### src/rtl/state_log_pkg.sv
// Shared definitions for the state-change log reader: FSM encoding and default sizing.
// `LOG_READER_PARITY_EN appends an even-parity bit to every frame.
package state_log_pkg;

    localparam int DEFAULT_BITS  = 16;
    localparam int DEFAULT_CNT_W = 5;

    typedef enum logic [2:0] {
        ST_IDLE  = 3'd0,
        ST_LATCH = 3'd1,
        ST_SHIFT = 3'd2,
        ST_CLEAR = 3'd3,
        ST_DONE  = 3'd4
    } state_t;

    function automatic int frame_len(input int bits);
`ifdef LOG_READER_PARITY_EN
        return bits + 1;
`else
        return bits;
`endif
    endfunction

endpackage

### src/rtl/log_shift_out.sv
// Snapshot shift register and bit counter for the log reader; flags the last frame bit.
// With `LOG_READER_PARITY_EN the snapshot parity is shifted in behind the data bits.
module log_shift_out
    import state_log_pkg::*;
#(
    parameter int BITS  = DEFAULT_BITS,
    parameter int CNT_W = DEFAULT_CNT_W
) (
    input  logic            iClk,
    input  logic            iRst_n,
    input  logic            load_i,
    input  logic            shift_i,
    input  logic [BITS-1:0] data_i,
    output logic            msb_o,
    output logic            last_o
);

    localparam int FRAME_LEN = frame_len(BITS);

    logic [BITS-1:0]  shreg_q, shreg_d;
    logic [CNT_W-1:0] cnt_q, cnt_d;
    logic             fill;

`ifdef LOG_READER_PARITY_EN
    logic parity_q;

    // Parity enters at the LSB, so it reaches the MSB exactly after the BITS data shifts.
    always_ff @(posedge iClk or negedge iRst_n) begin
        if (!iRst_n)     parity_q <= 1'b0;
        else if (load_i) parity_q <= ^data_i;
    end

    assign fill = parity_q;
`else
    assign fill = 1'b0;
`endif

    always_comb begin
        shreg_d = shreg_q;
        cnt_d   = cnt_q;
        if (load_i) begin
            shreg_d = data_i;
            cnt_d   = '0;
        end else if (shift_i) begin
            shreg_d = {shreg_q[BITS-2:0], fill};
            cnt_d   = cnt_q + CNT_W'(1);
        end
    end

    always_ff @(posedge iClk or negedge iRst_n) begin
        if (!iRst_n) begin
            shreg_q <= '0;
            cnt_q   <= '0;
        end else begin
            shreg_q <= shreg_d;
            cnt_q   <= cnt_d;
        end
    end

    assign msb_o  = shreg_q[BITS-1];
    assign last_o = (cnt_q == CNT_W'(FRAME_LEN - 1));

endmodule

### src/rtl/state_change_log_reader.sv
// Readout end of the state-change logger: snapshot, MSB-first serial frame, optional clear.
// `LOG_READER_PARITY_EN adds an even-parity bit after the data bits.
module state_change_log_reader
    import state_log_pkg::*;
#(
    parameter int BITS  = DEFAULT_BITS,
    parameter int CNT_W = DEFAULT_CNT_W
) (
    input  logic            iClk,
    input  logic            iRst_n,
    input  logic [BITS-1:0] iChange,
    input  logic            iReadReq,
    input  logic            iShiftEn,
    input  logic            iAbort,
    input  logic            iAutoClear,
    output logic            oSerData,
    output logic            oFrameValid,
    output logic            oBusy,
    output logic            oDone,
    output logic            oClear_n,
    output logic            oPending
);

    state_t state_q, state_d;
    logic   load, shift, msb, last_bit;
    logic   pending_q;

    log_shift_out #(.BITS(BITS), .CNT_W(CNT_W)) u_shift (
        .iClk    (iClk),
        .iRst_n  (iRst_n),
        .load_i  (load),
        .shift_i (shift),
        .data_i  (iChange),
        .msb_o   (msb),
        .last_o  (last_bit)
    );

    always_comb begin
        state_d = state_q;
        load    = 1'b0;
        shift   = 1'b0;
        case (state_q)
            ST_IDLE:  if (iReadReq) state_d = ST_LATCH;
            ST_LATCH: begin
                load    = 1'b1;
                state_d = ST_SHIFT;
            end
            ST_SHIFT: if (iShiftEn) begin
                shift = 1'b1;
                if (last_bit) state_d = iAutoClear ? ST_CLEAR : ST_DONE;
            end
            ST_CLEAR: state_d = ST_DONE;
            ST_DONE:  state_d = ST_IDLE;
            default:  state_d = ST_IDLE;
        endcase
        // Abort wins over everything, including the final shift of a frame.
        if (iAbort && state_q != ST_IDLE) begin
            state_d = ST_IDLE;
            load    = 1'b0;
            shift   = 1'b0;
        end
    end

    always_ff @(posedge iClk or negedge iRst_n) begin
        if (!iRst_n) begin
            state_q   <= ST_IDLE;
            pending_q <= 1'b0;
        end else begin
            state_q   <= state_d;
            pending_q <= |iChange;
        end
    end

    assign oFrameValid = (state_q == ST_SHIFT);
    assign oSerData    = oFrameValid & msb;
    assign oBusy       = (state_q != ST_IDLE);
    assign oDone       = (state_q == ST_DONE);
    assign oClear_n    = (state_q != ST_CLEAR);
    assign oPending    = pending_q;

endmodule

### config.mk
export PLATFORM = ihp-sg13g2
export DESIGN_NAME = state_change_log_reader
export DESIGN_NICKNAME = d
export VERILOG_FILES = /design/src/rtl/state_log_pkg.sv /design/src/rtl/log_shift_out.sv /design/src/rtl/state_change_log_reader.sv
export SDC_FILE = /design/constraint.sdc
export NUM_CORES = 1
export LEC_CHECK = 0
export BUFFER_PORTS_ARGS = -buffer_cell sg13g2_buf_2
export CORE_MARGIN = 25
export CORE_UTILIZATION = 32
export DETAILED_ROUTE_END_ITERATION = 16
export HOLD_SLACK_MARGIN = 0.1
export RECOVER_POWER = 100
export SYNTH_ARGS = -nofsm -noshare
export SYNTH_HDL_FRONTEND = slang
export SYNTH_HIERARCHICAL = 1
export SYNTH_SLANG_ARGS = --single-unit
export TNS_END_PERCENT = 50
### constraint.sdc
create_clock -name iClk -period 1.3 [get_ports iClk]
set_clock_uncertainty 0.2 [all_clocks]
set_input_delay 0.26 -clock iClk [delete_from_list [all_inputs] [get_ports iClk]]
set_output_delay 0.26 -clock iClk [all_outputs]
set_load 0.01 [all_outputs]
==> metrics.txt, run 1 <==
RSZ-0062 raised after global routing true; Final Hold Vio Count 0; Main synth FF type dfrbpq_1; Synth area leader dfrbpq_1; drt drc 0; Seq cells post-synth 25; setup ws final between 0.06 and 0.07 ns; Metal2 wire length approximately 2400 µm; most frequent cell after synthesis dfrbpq_1; worst path cell trace dlygate4sd3_1 -> buf_2 -> nor4_2 -> nand4_1; antenna-violating nets left 0; crit share post-route between 90% and 100%; post-DR wirelength/cell roughly 23 µm; Die Y roughly 130 µm; fraction of layout cells with a size suffix above 1 between 20% and 30%; critical path class input port to flip-flop; CP max stage cell dlygate4sd3_1; Critical Path Sink Type flip-flop; row count 22; starting density of the core 32.9%; WL Metal3 2190 µm; largest stage delay on the critical path between 0.3 and 0.4 ns; Post-Layout Cell Count just over 200; TAP cells 0; worst hold path type input port to flip-flop; top cells by instance count after synthesis dfrbpq_1, a21oi_1, and2_1, nand2_1, o21ai_1; max-cap violation count 0; min Tclk post-route between 1 and 1.5 ns; cts bufs inserted 5; vias in the first global route roughly 1300; synth top area cells dfrbpq_1, a21oi_1, and2_1, o21ai_1, nand2_1; Slew Limit Fails 0; max-fanout violation count 0; ant diodes 0; H-tree Lvls 2; CP Max Fanout 2; Placer Congestion 0.523; setup violators final 0; CP Data Required Time 1.13 ns; Top delay family on crit path buffers and inverters; Max-slew headroom 91.2%; Core Area 0.00703 mm²; Worst-path clk slew roughly 0.050 ns; Post-Syn Area 0.00231 mm²; Syn-to-layout area delta 30.1%; IO buf count 27; number of library cell types mapped by synthesis 23; CTS tree done; total congestion overflow 0; router iterations before antenna repair 4; PD cells 793 mW/mm²; clock root buffer buf_4; Mapped Cells 140; Worst-Skew Late Latency roughly 0.19 ns; DR vias 1151; total track usage 3.72%; placed cell count 179; top cell type's share of synthesized area a little over half; Slew @ Worst Pin approximately 0.22 ns; dpl ws -0.000336 ns; sequential share of the synthesized area between 50% and 60%; first-pass GRT wire length 7540 µm; drt first-iter violations between 100 and 150; Peak VDD IR slightly below 5 mV; Max Buffers Root-to-Sink 2; Final #Nets 224; CP Data Arrival Time approximately 1.1 ns; hold slack approximately 0.11 ns; clk sinks 25; Startpoint Class input port; status finished clean; Fmax between 800 and 900 MHz; total power between 2 and 2.5 mW; Post-Syn Area per Cell roughly 17 µm²; WP buf/inv 2; IO Pins 28; Die X approximately 130 µm; Metal4 wire len ~140 µm; Leak Pwr between 200 and 300 nW; Warnings, synthesis 4; placed wire-length estimate approximately 3600 µm; maximum number of pins on one net before global-route repair 9; initial antenna violation count 0; Via-to-Cell Ratio 5.67; die area between 0.015 and 0.02 mm²; drt total wl around 4700 µm; fin util a little over two fifths; syn_nets between 150 and 200
==> timing repair <==
item                                   in CTS  in global routing
setup endpoints to repair                   0                 17
resized for setup                           0                  7
endpoints found under the hold margin      17                  0
hold buffers                               16                  0
setup buffers                               0                  0
==> final timing paths <==
kind,cells past startpoint,from,slack (ns),end
max,4,iChange[13],0.06,oPending$_DFF_PN0_
min,3,iAutoClear,0.11,state_q[2]$_DFFE_PN0P_
max reg2reg,7,state_q[2]$_DFFE_PN0P_,0.10,u_shift/shreg_q[2]$_DFFE_PN0P_
min reg2reg,2,u_shift/shreg_q[0]$_DFFE_PN0P_,0.11,u_shift/shreg_q[0]$_DFFE_PN0P_
max in group asynchronous,2,iRst_n,0.42,oPending$_DFF_PN0_
min in group asynchronous,1,iRst_n,0.19,u_shift/shreg_q[12]$_DFFE_PN0P_
==> metal layers <==
metal	GRT usage (%)	part of all wire [%]
Metal5	0	0
Metal4	0	2.9
Metal3	6.22	47
Metal2	8.95	50
==> layout by cell type (no fill, tap or decap) <==
| cell type | instances |
|---|---|
| buf_4 | 8 |
| dlygate4sd3_1 | 16 |
| or3_1 | 1 |
| xor2_1 | 3 |
| or2_1 | 1 |
| xnor2_1 | 1 |
| nand4_1 | 3 |
| nor2b_1 | 2 |
| nand2_1 | 18 |
| buf_2 | 27 |
| inv_1 | 5 |
| and2_1 | 17 |
| and2_2 | 1 |
| a21oi_1 | 18 |
| and3_1 | 2 |
| nor2_1 | 5 |
| nand3_1 | 3 |
| nor2_2 | 1 |
| mux2_1 | 2 |
| nor4_2 | 3 |
| nand2b_1 | 2 |
| dfrbpq_1 | 25 |
| o21ai_1 | 18 |
| nor3_1 | 2 |
| nor4_1 | 1 |
| buf_1 | 17 |
| inv_2 | 1 |
==> area by class of cell <==
class                      count  area [µm²]
inverter                       3        18.1
clock inverter                 3        16.3
clock buffer                   5        72.6
sequential                    25        1220
timing repair buffer          63         673
fill                         434        4020
multi-input combinational    104        1000
==> worst reg2reg max path, stage by stage, from the launching register on <==
cell and delay [ns]:
dfrbpq_1 0.20, nor2_2 0.06, and2_1 0.11, and2_2 0.15, buf_4 0.13, and2_1 0.09, a21oi_1 0.04, o21ai_1 0.09
==> sequential cells by signal (all words and copies together), names as in the netlist <==
signal and cells:
u_shift/shreg_q 16, u_shift/cnt_q 5, state_q 3, oPending 1
==> per-stage QoR <==
step	area, µm²	setup TNS, ns
2_1_floorplan	2310	0
3_3_place_gp	2620	0
3_5_place_dp	2620	-0.000336
4_1_cts	2970	0
5_1_grt	3010	-0.00177
6_report	3010	0
==> power breakdown <==
part | total [mW] | switching, mW | internal, mW
clock network | 0.311 | 0.162 | 0.149
logic | 0.564 | 0.284 | 0.279
registers | 1.51 | 0.0921 | 1.42
==> kinds of logic after synthesis <==
logic type	after synthesis	share of synthesized area, %
AOI/OAI and AO/OA	36	14.1
and+or+nand+nor	62	23.6
muxes	2	1.57
buffers and inverters	11	5.18
DFF	25	53.0
xor gates and xnor gates	4	2.51
(Power assumes the default switching activity.)
==> run 2, diff against run 1 <==
ABC_AREA = 1   (was not set)
==> run 2 against run 1 <==
  * Sequential power is 3% higher
  * Core utilization is 3.3 points higher
  * Critical path depth is 1 higher
  * Largest power group unchanged
  * Sequential share of layout area is 3.2 points lower
  * Flip-flop and latch count stayed put
==> metrics.txt, run 2 <==
worst path cell trace buf_2 -> nor3_2 -> buf_1 -> inv_1 -> buf_2; die area 0.0185 mm² (+1.5%); Final #Nets 261 (+17%); placed instance area 0.00279 mm² (+6.4%); router iterations before antenna repair 4 (unchanged); setup violators final 0 (unchanged); Main synth FF type dfrbpq_1; top cells by instance count after synthesis nand2_1, dfrbpq_1, nand3_1, inv_1, nor2_1; Max-slew headroom 91.1% (-0.19 points); TAP cells 0 (unchanged); most frequent cells in the layout nand2_1, buf_2, buf_1; post-DR wirelength/cell 20.9 µm (-9.3%); Max Buffers Root-to-Sink 2 (unchanged); synth top area cells dfrbpq_1, nand2_1, nand3_1, inv_1, nor3_1; Fmax 772 MHz (-4.3%); most common cell after layout, fill and taps aside nand2_1; IO buf count 27 (unchanged); max-cap violation count 0 (unchanged); PD cells 812 mW/mm² (+2.3%); clock root buffer buf_4; most frequent CP cell buf_2; Slew Limit Fails 0 (unchanged); status finished clean; hold slack 0.113 ns (+0.00739 ns); Die Y 136 µm (+0.76%); R2R Setup Slk 0.01 ns (-0.09 ns); Slew @ Worst Pin 0.224 ns (+0.00476 ns); Critical Path Start state_q[1]$_DFFE_PN0P_; clk sinks 25 (unchanged); Biggest register u_shift/shreg_q; setup TNS 0 ns (unchanged); Placer Congestion 0.505 (-3.3%); fill cell count 447 (+3.0%); Syn-to-layout area delta 38.3%; Post-Syn Area 0.00237 mm² (+2.4%); Worst-Skew Late Latency 0.20 ns (about the same); terminus of the critical flop-to-flop path u_shift/shreg_q[9]$_DFFE_PN0P_; H-tree Lvls 2 (unchanged); RSZ-0062 raised after global routing true; syn_nets 180 (+11%); post-route cell area 0.00327 mm² (+8.9%); IO Pins 28 (unchanged); drt drc 0 (unchanged); Top Registers u_shift/shreg_q: 16 flops, u_shift/cnt_q: 5 flops, state_q: 3 flops; R2R depth 9 (+2); CP Data Required Time 0.84 ns (-0.29 ns); antenna-violating nets left 0 (unchanged); most frequent cell after synthesis nand2_1; Post-Syn Area per Cell 15.0 µm² (-9.2%); starting density of the core 33.3% (+0.42 points); Leak Pwr 257 nW (-4.1%); drt first-iter violations 62 (-39%); initial antenna violation count 0 (unchanged); Synth area leader dfrbpq_1; first-pass GRT wire length 7890 µm (+4.7%); vias in the first global route 1331 (+5.3%); fraction of layout cells with a size suffix above 1 29.2% (+9.0 points); total track usage 3.91% (+0.19 points); total congestion overflow 0 (unchanged); Warnings, synthesis 4 (unchanged); number of library cell types mapped by synthesis 23 (unchanged); Core Area 0.00711 mm² (+1.1%); max FFs per register 16 (unchanged); Worst-path clk slew 0.05 ns (about the same); Critical Path Sink Type output port; CTS tree done; sequential share of the synthesized area 51.7% (-1.3 points); crit share post-route 99.6% (+4.2 points); min Tclk post-route 1.30 ns (+0.0552 ns); startpoint of the worst register-to-register path state_q[1]$_DFFE_PN0P_; placed wire-length estimate 3650 µm (+2.7%); Die X 136 µm (+0.76%); max-fanout violation count 0 (unchanged); DR vias 1234 (+7.2%); cts bufs inserted 5 (unchanged); worst hold path type flip-flop to flip-flop; row count 22 (unchanged); largest stage delay on the critical path 0.20 ns (-0.17 ns); Seq cells post-synth 25 (unchanged); Via-to-Cell Ratio 5.14 (-9.3%); critical path class flip-flop to output port; crit path capture oBusy; Startpoint Class flip-flop; Peak VDD IR 8.53 mV (+77%); top cell type's share of synthesized area 51.7% (-1.3 points); drt total wl 5030 µm (+7.3%); CP Data Arrival Time 0.84 ns (-0.23 ns); maximum number of pins on one net before global-route repair 9 (unchanged); Final Hold Vio Count 0 (unchanged); ant diodes 0 (unchanged); Mapped Cells 158 (+13%); CP max stage cell dfrbpq_2; CP Max Fanout 2 (unchanged)
## run 2: cell count changes after synthesis, moves of 3 or more
cell / previous run / this run
nand2_2: 0 / 4
inv_4: 0 / 3
inv_1: 2 / 14
buf_2: 6 / 1
xor2_1: 3 / 0
a21oi_1: 18 / 2
nand3_1: 3 / 16
nand2_1: 18 / 49
o21ai_1: 18 / 4
and2_1: 18 / 0
nor2_1: 5 / 9
nor3_2: 0 / 3
nor3_1: 2 / 8
## run 2: kinds of logic (layout without fill, tap and decap cells)
family | Yosys count | in the layout | share of synthesized area [%]
buf+inv | 22 | 104 | 7.89
compound gates | 8 | 8 | 3.22
simple gates | 103 | 103 | 37.2
flops | 25 | 25 | 51.7
## run 2: area by class of cell
cell class,count,area [µm²],share of cell area [%]
Clock buffer,5,72.6,2.22
Clock inverter,3,16.3,0.499
Inverter,18,120,3.66
Multi-Input combinational cell,111,1000,30.6
Sequential cell,25,1230,37.6
Timing Repair Buffer,78,833,25.4
## run 2: routing by layer
| layer | track usage, % | vias up | wire [µm] |
|---|---|---|---|
| Metal5 | 0 | - | 0 |
| Metal4 | 0 | 0 | 58 |
| Metal3 | 6.24 | 18 | 2090 |
| Metal2 | 9.78 | 527 | 2880 |
| Metal1 | - | 689 | - |
## run 2: worst min path at each step
| stage | start | end | slack (ns) | depth (start not counted) |
|---|---|---|---|---|
| after floorplan | u_shift/cnt_q[3]$_DFFE_PN0P_ | u_shift/cnt_q[3]$_DFFE_PN0P_ | 0.07 | 2 |
| after global placement | u_shift/cnt_q[3]$_DFFE_PN0P_ | u_shift/cnt_q[3]$_DFFE_PN0P_ | 0.08 | 2 |
| after detailed placement | u_shift/cnt_q[3]$_DFFE_PN0P_ | u_shift/cnt_q[3]$_DFFE_PN0P_ | 0.08 | 2 |
| after CTS | iRst_n | u_shift/shreg_q[1]$_DFFE_PN0P_ | 0.10 | 1 |
| after global routing | u_shift/shreg_q[14]$_DFFE_PN0P_ | u_shift/shreg_q[15]$_DFFE_PN0P_ | 0.13 | 2 |
| final | u_shift/shreg_q[0]$_DFFE_PN0P_ | u_shift/shreg_q[0]$_DFFE_PN0P_ | 0.11 | 2 |
## run 2: through the flow
| stage | utilization (%) | setup WS [ns] | power [mW] | cells |
|---|---|---|---|---|
| after global placement | 39.2 | -0.0399 | 2.23 | 207 |
| after CTS | 44.9 | -0.00387 | 2.62 | 235 |
| final | 46.1 | 0.00487 | 2.66 | 240 |
| after global routing | 46.1 | -0.0967 | 2.83 | 240 |
| after floorplan | - | -0.0222 | 1.97 | 158 |
| after detailed placement | 39.2 | -0.0490 | 2.25 | 207 |
## run 2: where the power goes
part | switching [mW] | internal, mW | total [mW]
clock | 0.177 | 0.149 | 0.327
combinational | 0.389 | 0.380 | 0.769
sequential | 0.123 | 1.44 | 1.56
total | 0.689 | 1.97 | 2.66
## run 2: critical path: cells and delay by family, from the launching register on
| family | cells | cell delay (ns) |
|---|---|---|
| flip-flops | 1 | 0.20 |
| AND/OR/NAND/NOR | 1 | 0.09 |
| buffers and inverters | 4 | 0.34 |
## run 2: repair_timing
action	CTS	global route
hold buffers	18	1
endpoints found under the setup margin	14	26
cloned	0	0
hold endpoints to repair	19	1
setup buffers	2	4
gates resized for setup	1	20
pin swaps	1	8
==> run 3, diff against run 2 <==
PLACE_DENSITY_LB_ADDON = 0.15   (was not set)
==> run 3 against run 2 <==
  * The flow now finishes with violations (negative setup slack)
  * Wire length increased by 4.1%
  * Final cell count fell by 3.3%
  * First-iteration DRC count grew 65%
  * Final area rose by 0.39%
  * Clock power hardly changed
  * Flip-flop and latch count stayed put
  * Critical path depth unchanged
  * Largest power group unchanged
  * Highest routed layer is now Metal5
==> metrics.txt, run 3 (synthesis results as in run 2) <==
Metal4 wire len 249 µm (+330%); Worst-path clk slew 0.05 ns (about the same); post-DR wirelength/cell 22.6 µm (+7.7%); multi-input logic area 0.00101 mm² (+1.1%); Final #Nets 253 (-3.1%); R2R depth 9 (unchanged); failing checks negative setup slack; Via-to-Cell Ratio 5.49 (+6.8%); clock power share 11.9% (-0.4 points); Core Area 0.00711 mm² (unchanged); Max-slew headroom 91.1% (about the same); WL Metal3 2220 µm (+6.3%); RSZ-0062 raised after global routing true; max FFs per register 16 (unchanged); most frequent cells in the layout nand2_1, buf_2, dfrbpq_1; Pint 2.01 mW (+1.9%); TAP cells 0 (unchanged); Max Buffers Root-to-Sink 2 (unchanged); Startpoint Class flip-flop; CP Max Fanout 3 (+1); part of the power in registers 58.0% (-0.8 points); fraction of layout cells with a size suffix above 1 31.5% (+2.3 points); CTS tree done; largest stage delay on the critical path 0.22 ns (+0.02 ns); Top delay family on crit path buffers and inverters; initial antenna violation count 0 (unchanged); die area 0.0185 mm² (unchanged); Crit. path cell count 5 (unchanged); Placer Congestion 0.495 (-2.1%); Peak VDD IR 12.4 mV (+46%); drt total wl 5230 µm (+4.1%); CP Data Required Time 0.84 ns (about the same); CP Data Arrival Time 0.85 ns (about the same); Top Registers u_shift/shreg_q: 16 flops, u_shift/cnt_q: 5 flops, state_q: 3 flops; clk sinks 25 (unchanged); Fmax 762 MHz (-1.3%); starting density of the core 33.3% (unchanged); worst hold path type input port to flip-flop; setup violators final 5 (+5); ant diodes 0 (unchanged); max-cap violation count 0 (unchanged); Critical Path Sink Type output port; Leak Pwr 259 nW (+0.77%); placed wire-length estimate 3860 µm (+5.7%); maximum number of pins on one net before global-route repair 9 (unchanged); Hold Path Depth 3 (+1); most common cell after layout, fill and taps aside nand2_1; Metal2 wire length 2760 µm (-4.2%); Die X 136 µm (unchanged); Die Y 136 µm (unchanged); status finished with violations; setup ws final -0.0119 ns (-0.0167 ns); drt first-iter violations 102 (+65%); IO Pins 28 (unchanged); router iterations before antenna repair 4 (unchanged); crit share post-route 101% (+1.3 points); vias in the first global route 1366 (+2.6%); WP buf/inv 4 (unchanged); Net Sw Frac 26.2% (+0.27 points); Worst-Skew Late Latency 0.19 ns (about the same); IO buf count 27 (unchanged); CP max stage cell dfrbpq_2; min Tclk post-route 1.31 ns (+0.0167 ns); cts bufs inserted 5 (unchanged); clock root buffer buf_4; critical path class flip-flop to output port; row count 22 (unchanged); Syn-to-layout area delta 38.9%; Final Hold Vio Count 0 (unchanged); total net switching power 712 µW (+3.4%); H-tree Lvls 2 (unchanged); total track usage 3.99% (+0.089 points); Biggest register u_shift/shreg_q; fill cell count 435 (-2.7%); Comb power frac 30.1% (+1.2 points); setup TNS -0.0377 ns (-0.0377 ns); PD cells 827 mW/mm² (+1.9%); Reg area 0.00123 mm² (unchanged); DR vias 1274 (+3.2%); Slew @ Worst Pin 0.224 ns (-0.0000327 ns); first-pass GRT wire length 8150 µm (+3.3%); worst path cell trace buf_8 -> nor3_2 -> buf_1 -> inv_1 -> buf_2; max-fanout violation count 0 (unchanged); drt drc 0 (unchanged); total congestion overflow 0 (unchanged); dpl ws -0.0360 ns (+0.0130 ns); Slew Limit Fails 0 (unchanged); antenna-violating nets left 0 (unchanged)
-- run 3: through the flow --
stage          hold WS (ns)  instances  cell area [µm²]  utilization (%)  power [mW]
2_1_floorplan        0.0656        158             2380                -        1.97
3_3_place_gp         0.0761        202             2780             39.2        2.26
3_5_place_dp         0.0774        202             2780             39.2        2.28
4_1_cts               0.101        228             3170             44.6        2.65
5_1_grt               0.103        232             3290             46.3        2.88
6_report              0.112        232             3290             46.3        2.72
-- run 3: timing repair --
action                                 in CTS  in global routing
pin swaps                                   0                 13
setup buffers                               0                  4
hold buffers                               18                  0
endpoints found under the hold margin      20                  0
setup endpoints to repair                   3                 25
resized for setup                           0                 21
-- run 3: final cells by class --
type                    instances  area share [%]
clock buffers                   5            2.21
flip-flops and latches         25            37.4
multi-input cells             111            30.8
inverters                      18            3.59
clock inverters                 3           0.497
repair buffers                 70            25.4
-- run 3: routing by layer --
layer,part of all wire [%],vias to the layer above,GRT usage [%]
Metal3,42,33,6.34
Metal4,4.8,2,0.456
Metal2,53,562,9.60
Metal5,0.057,-,0
Metal1,-,677,-
-- run 3: path summary, 6_finish.rpt --
| kind | end | from | slack, ns |
|---|---|---|---|
| max in group asynchronous | u_shift/shreg_q[2]$_DFFE_PN0P_ | iRst_n | 0.11 |
| min | state_q[0]$_DFFE_PN0P_ | iAutoClear | 0.11 |
| min reg2reg | u_shift/shreg_q[7]$_DFFE_PN0P_ | u_shift/shreg_q[6]$_DFFE_PN0P_ | 0.11 |
| min in group asynchronous | u_shift/shreg_q[9]$_DFFE_PN0P_ | iRst_n | 0.50 |
| max | oBusy | state_q[1]$_DFFE_PN0P_ | -0.01 |
| max reg2reg | u_shift/shreg_q[14]$_DFFE_PN0P_ | state_q[1]$_DFFE_PN0P_ | -0.01 |
-- run 3: tightest hold or removal path, stage by stage --
cell,delay [ns]
buf_2,0.07
nand4_1,0.07
a21oi_1,0.07
-- run 3: power groups by stage --
stage | logic [mW] | clock network, mW | registers [mW]
6_report | 0.820 | 0.324 | 1.58
3_3_place_gp | 0.699 | 0 | 1.56
2_1_floorplan | 0.431 | 0 | 1.54
4_1_cts | 0.749 | 0.339 | 1.56
5_1_grt | 0.908 | 0.372 | 1.60
3_5_place_dp | 0.713 | 0 | 1.57
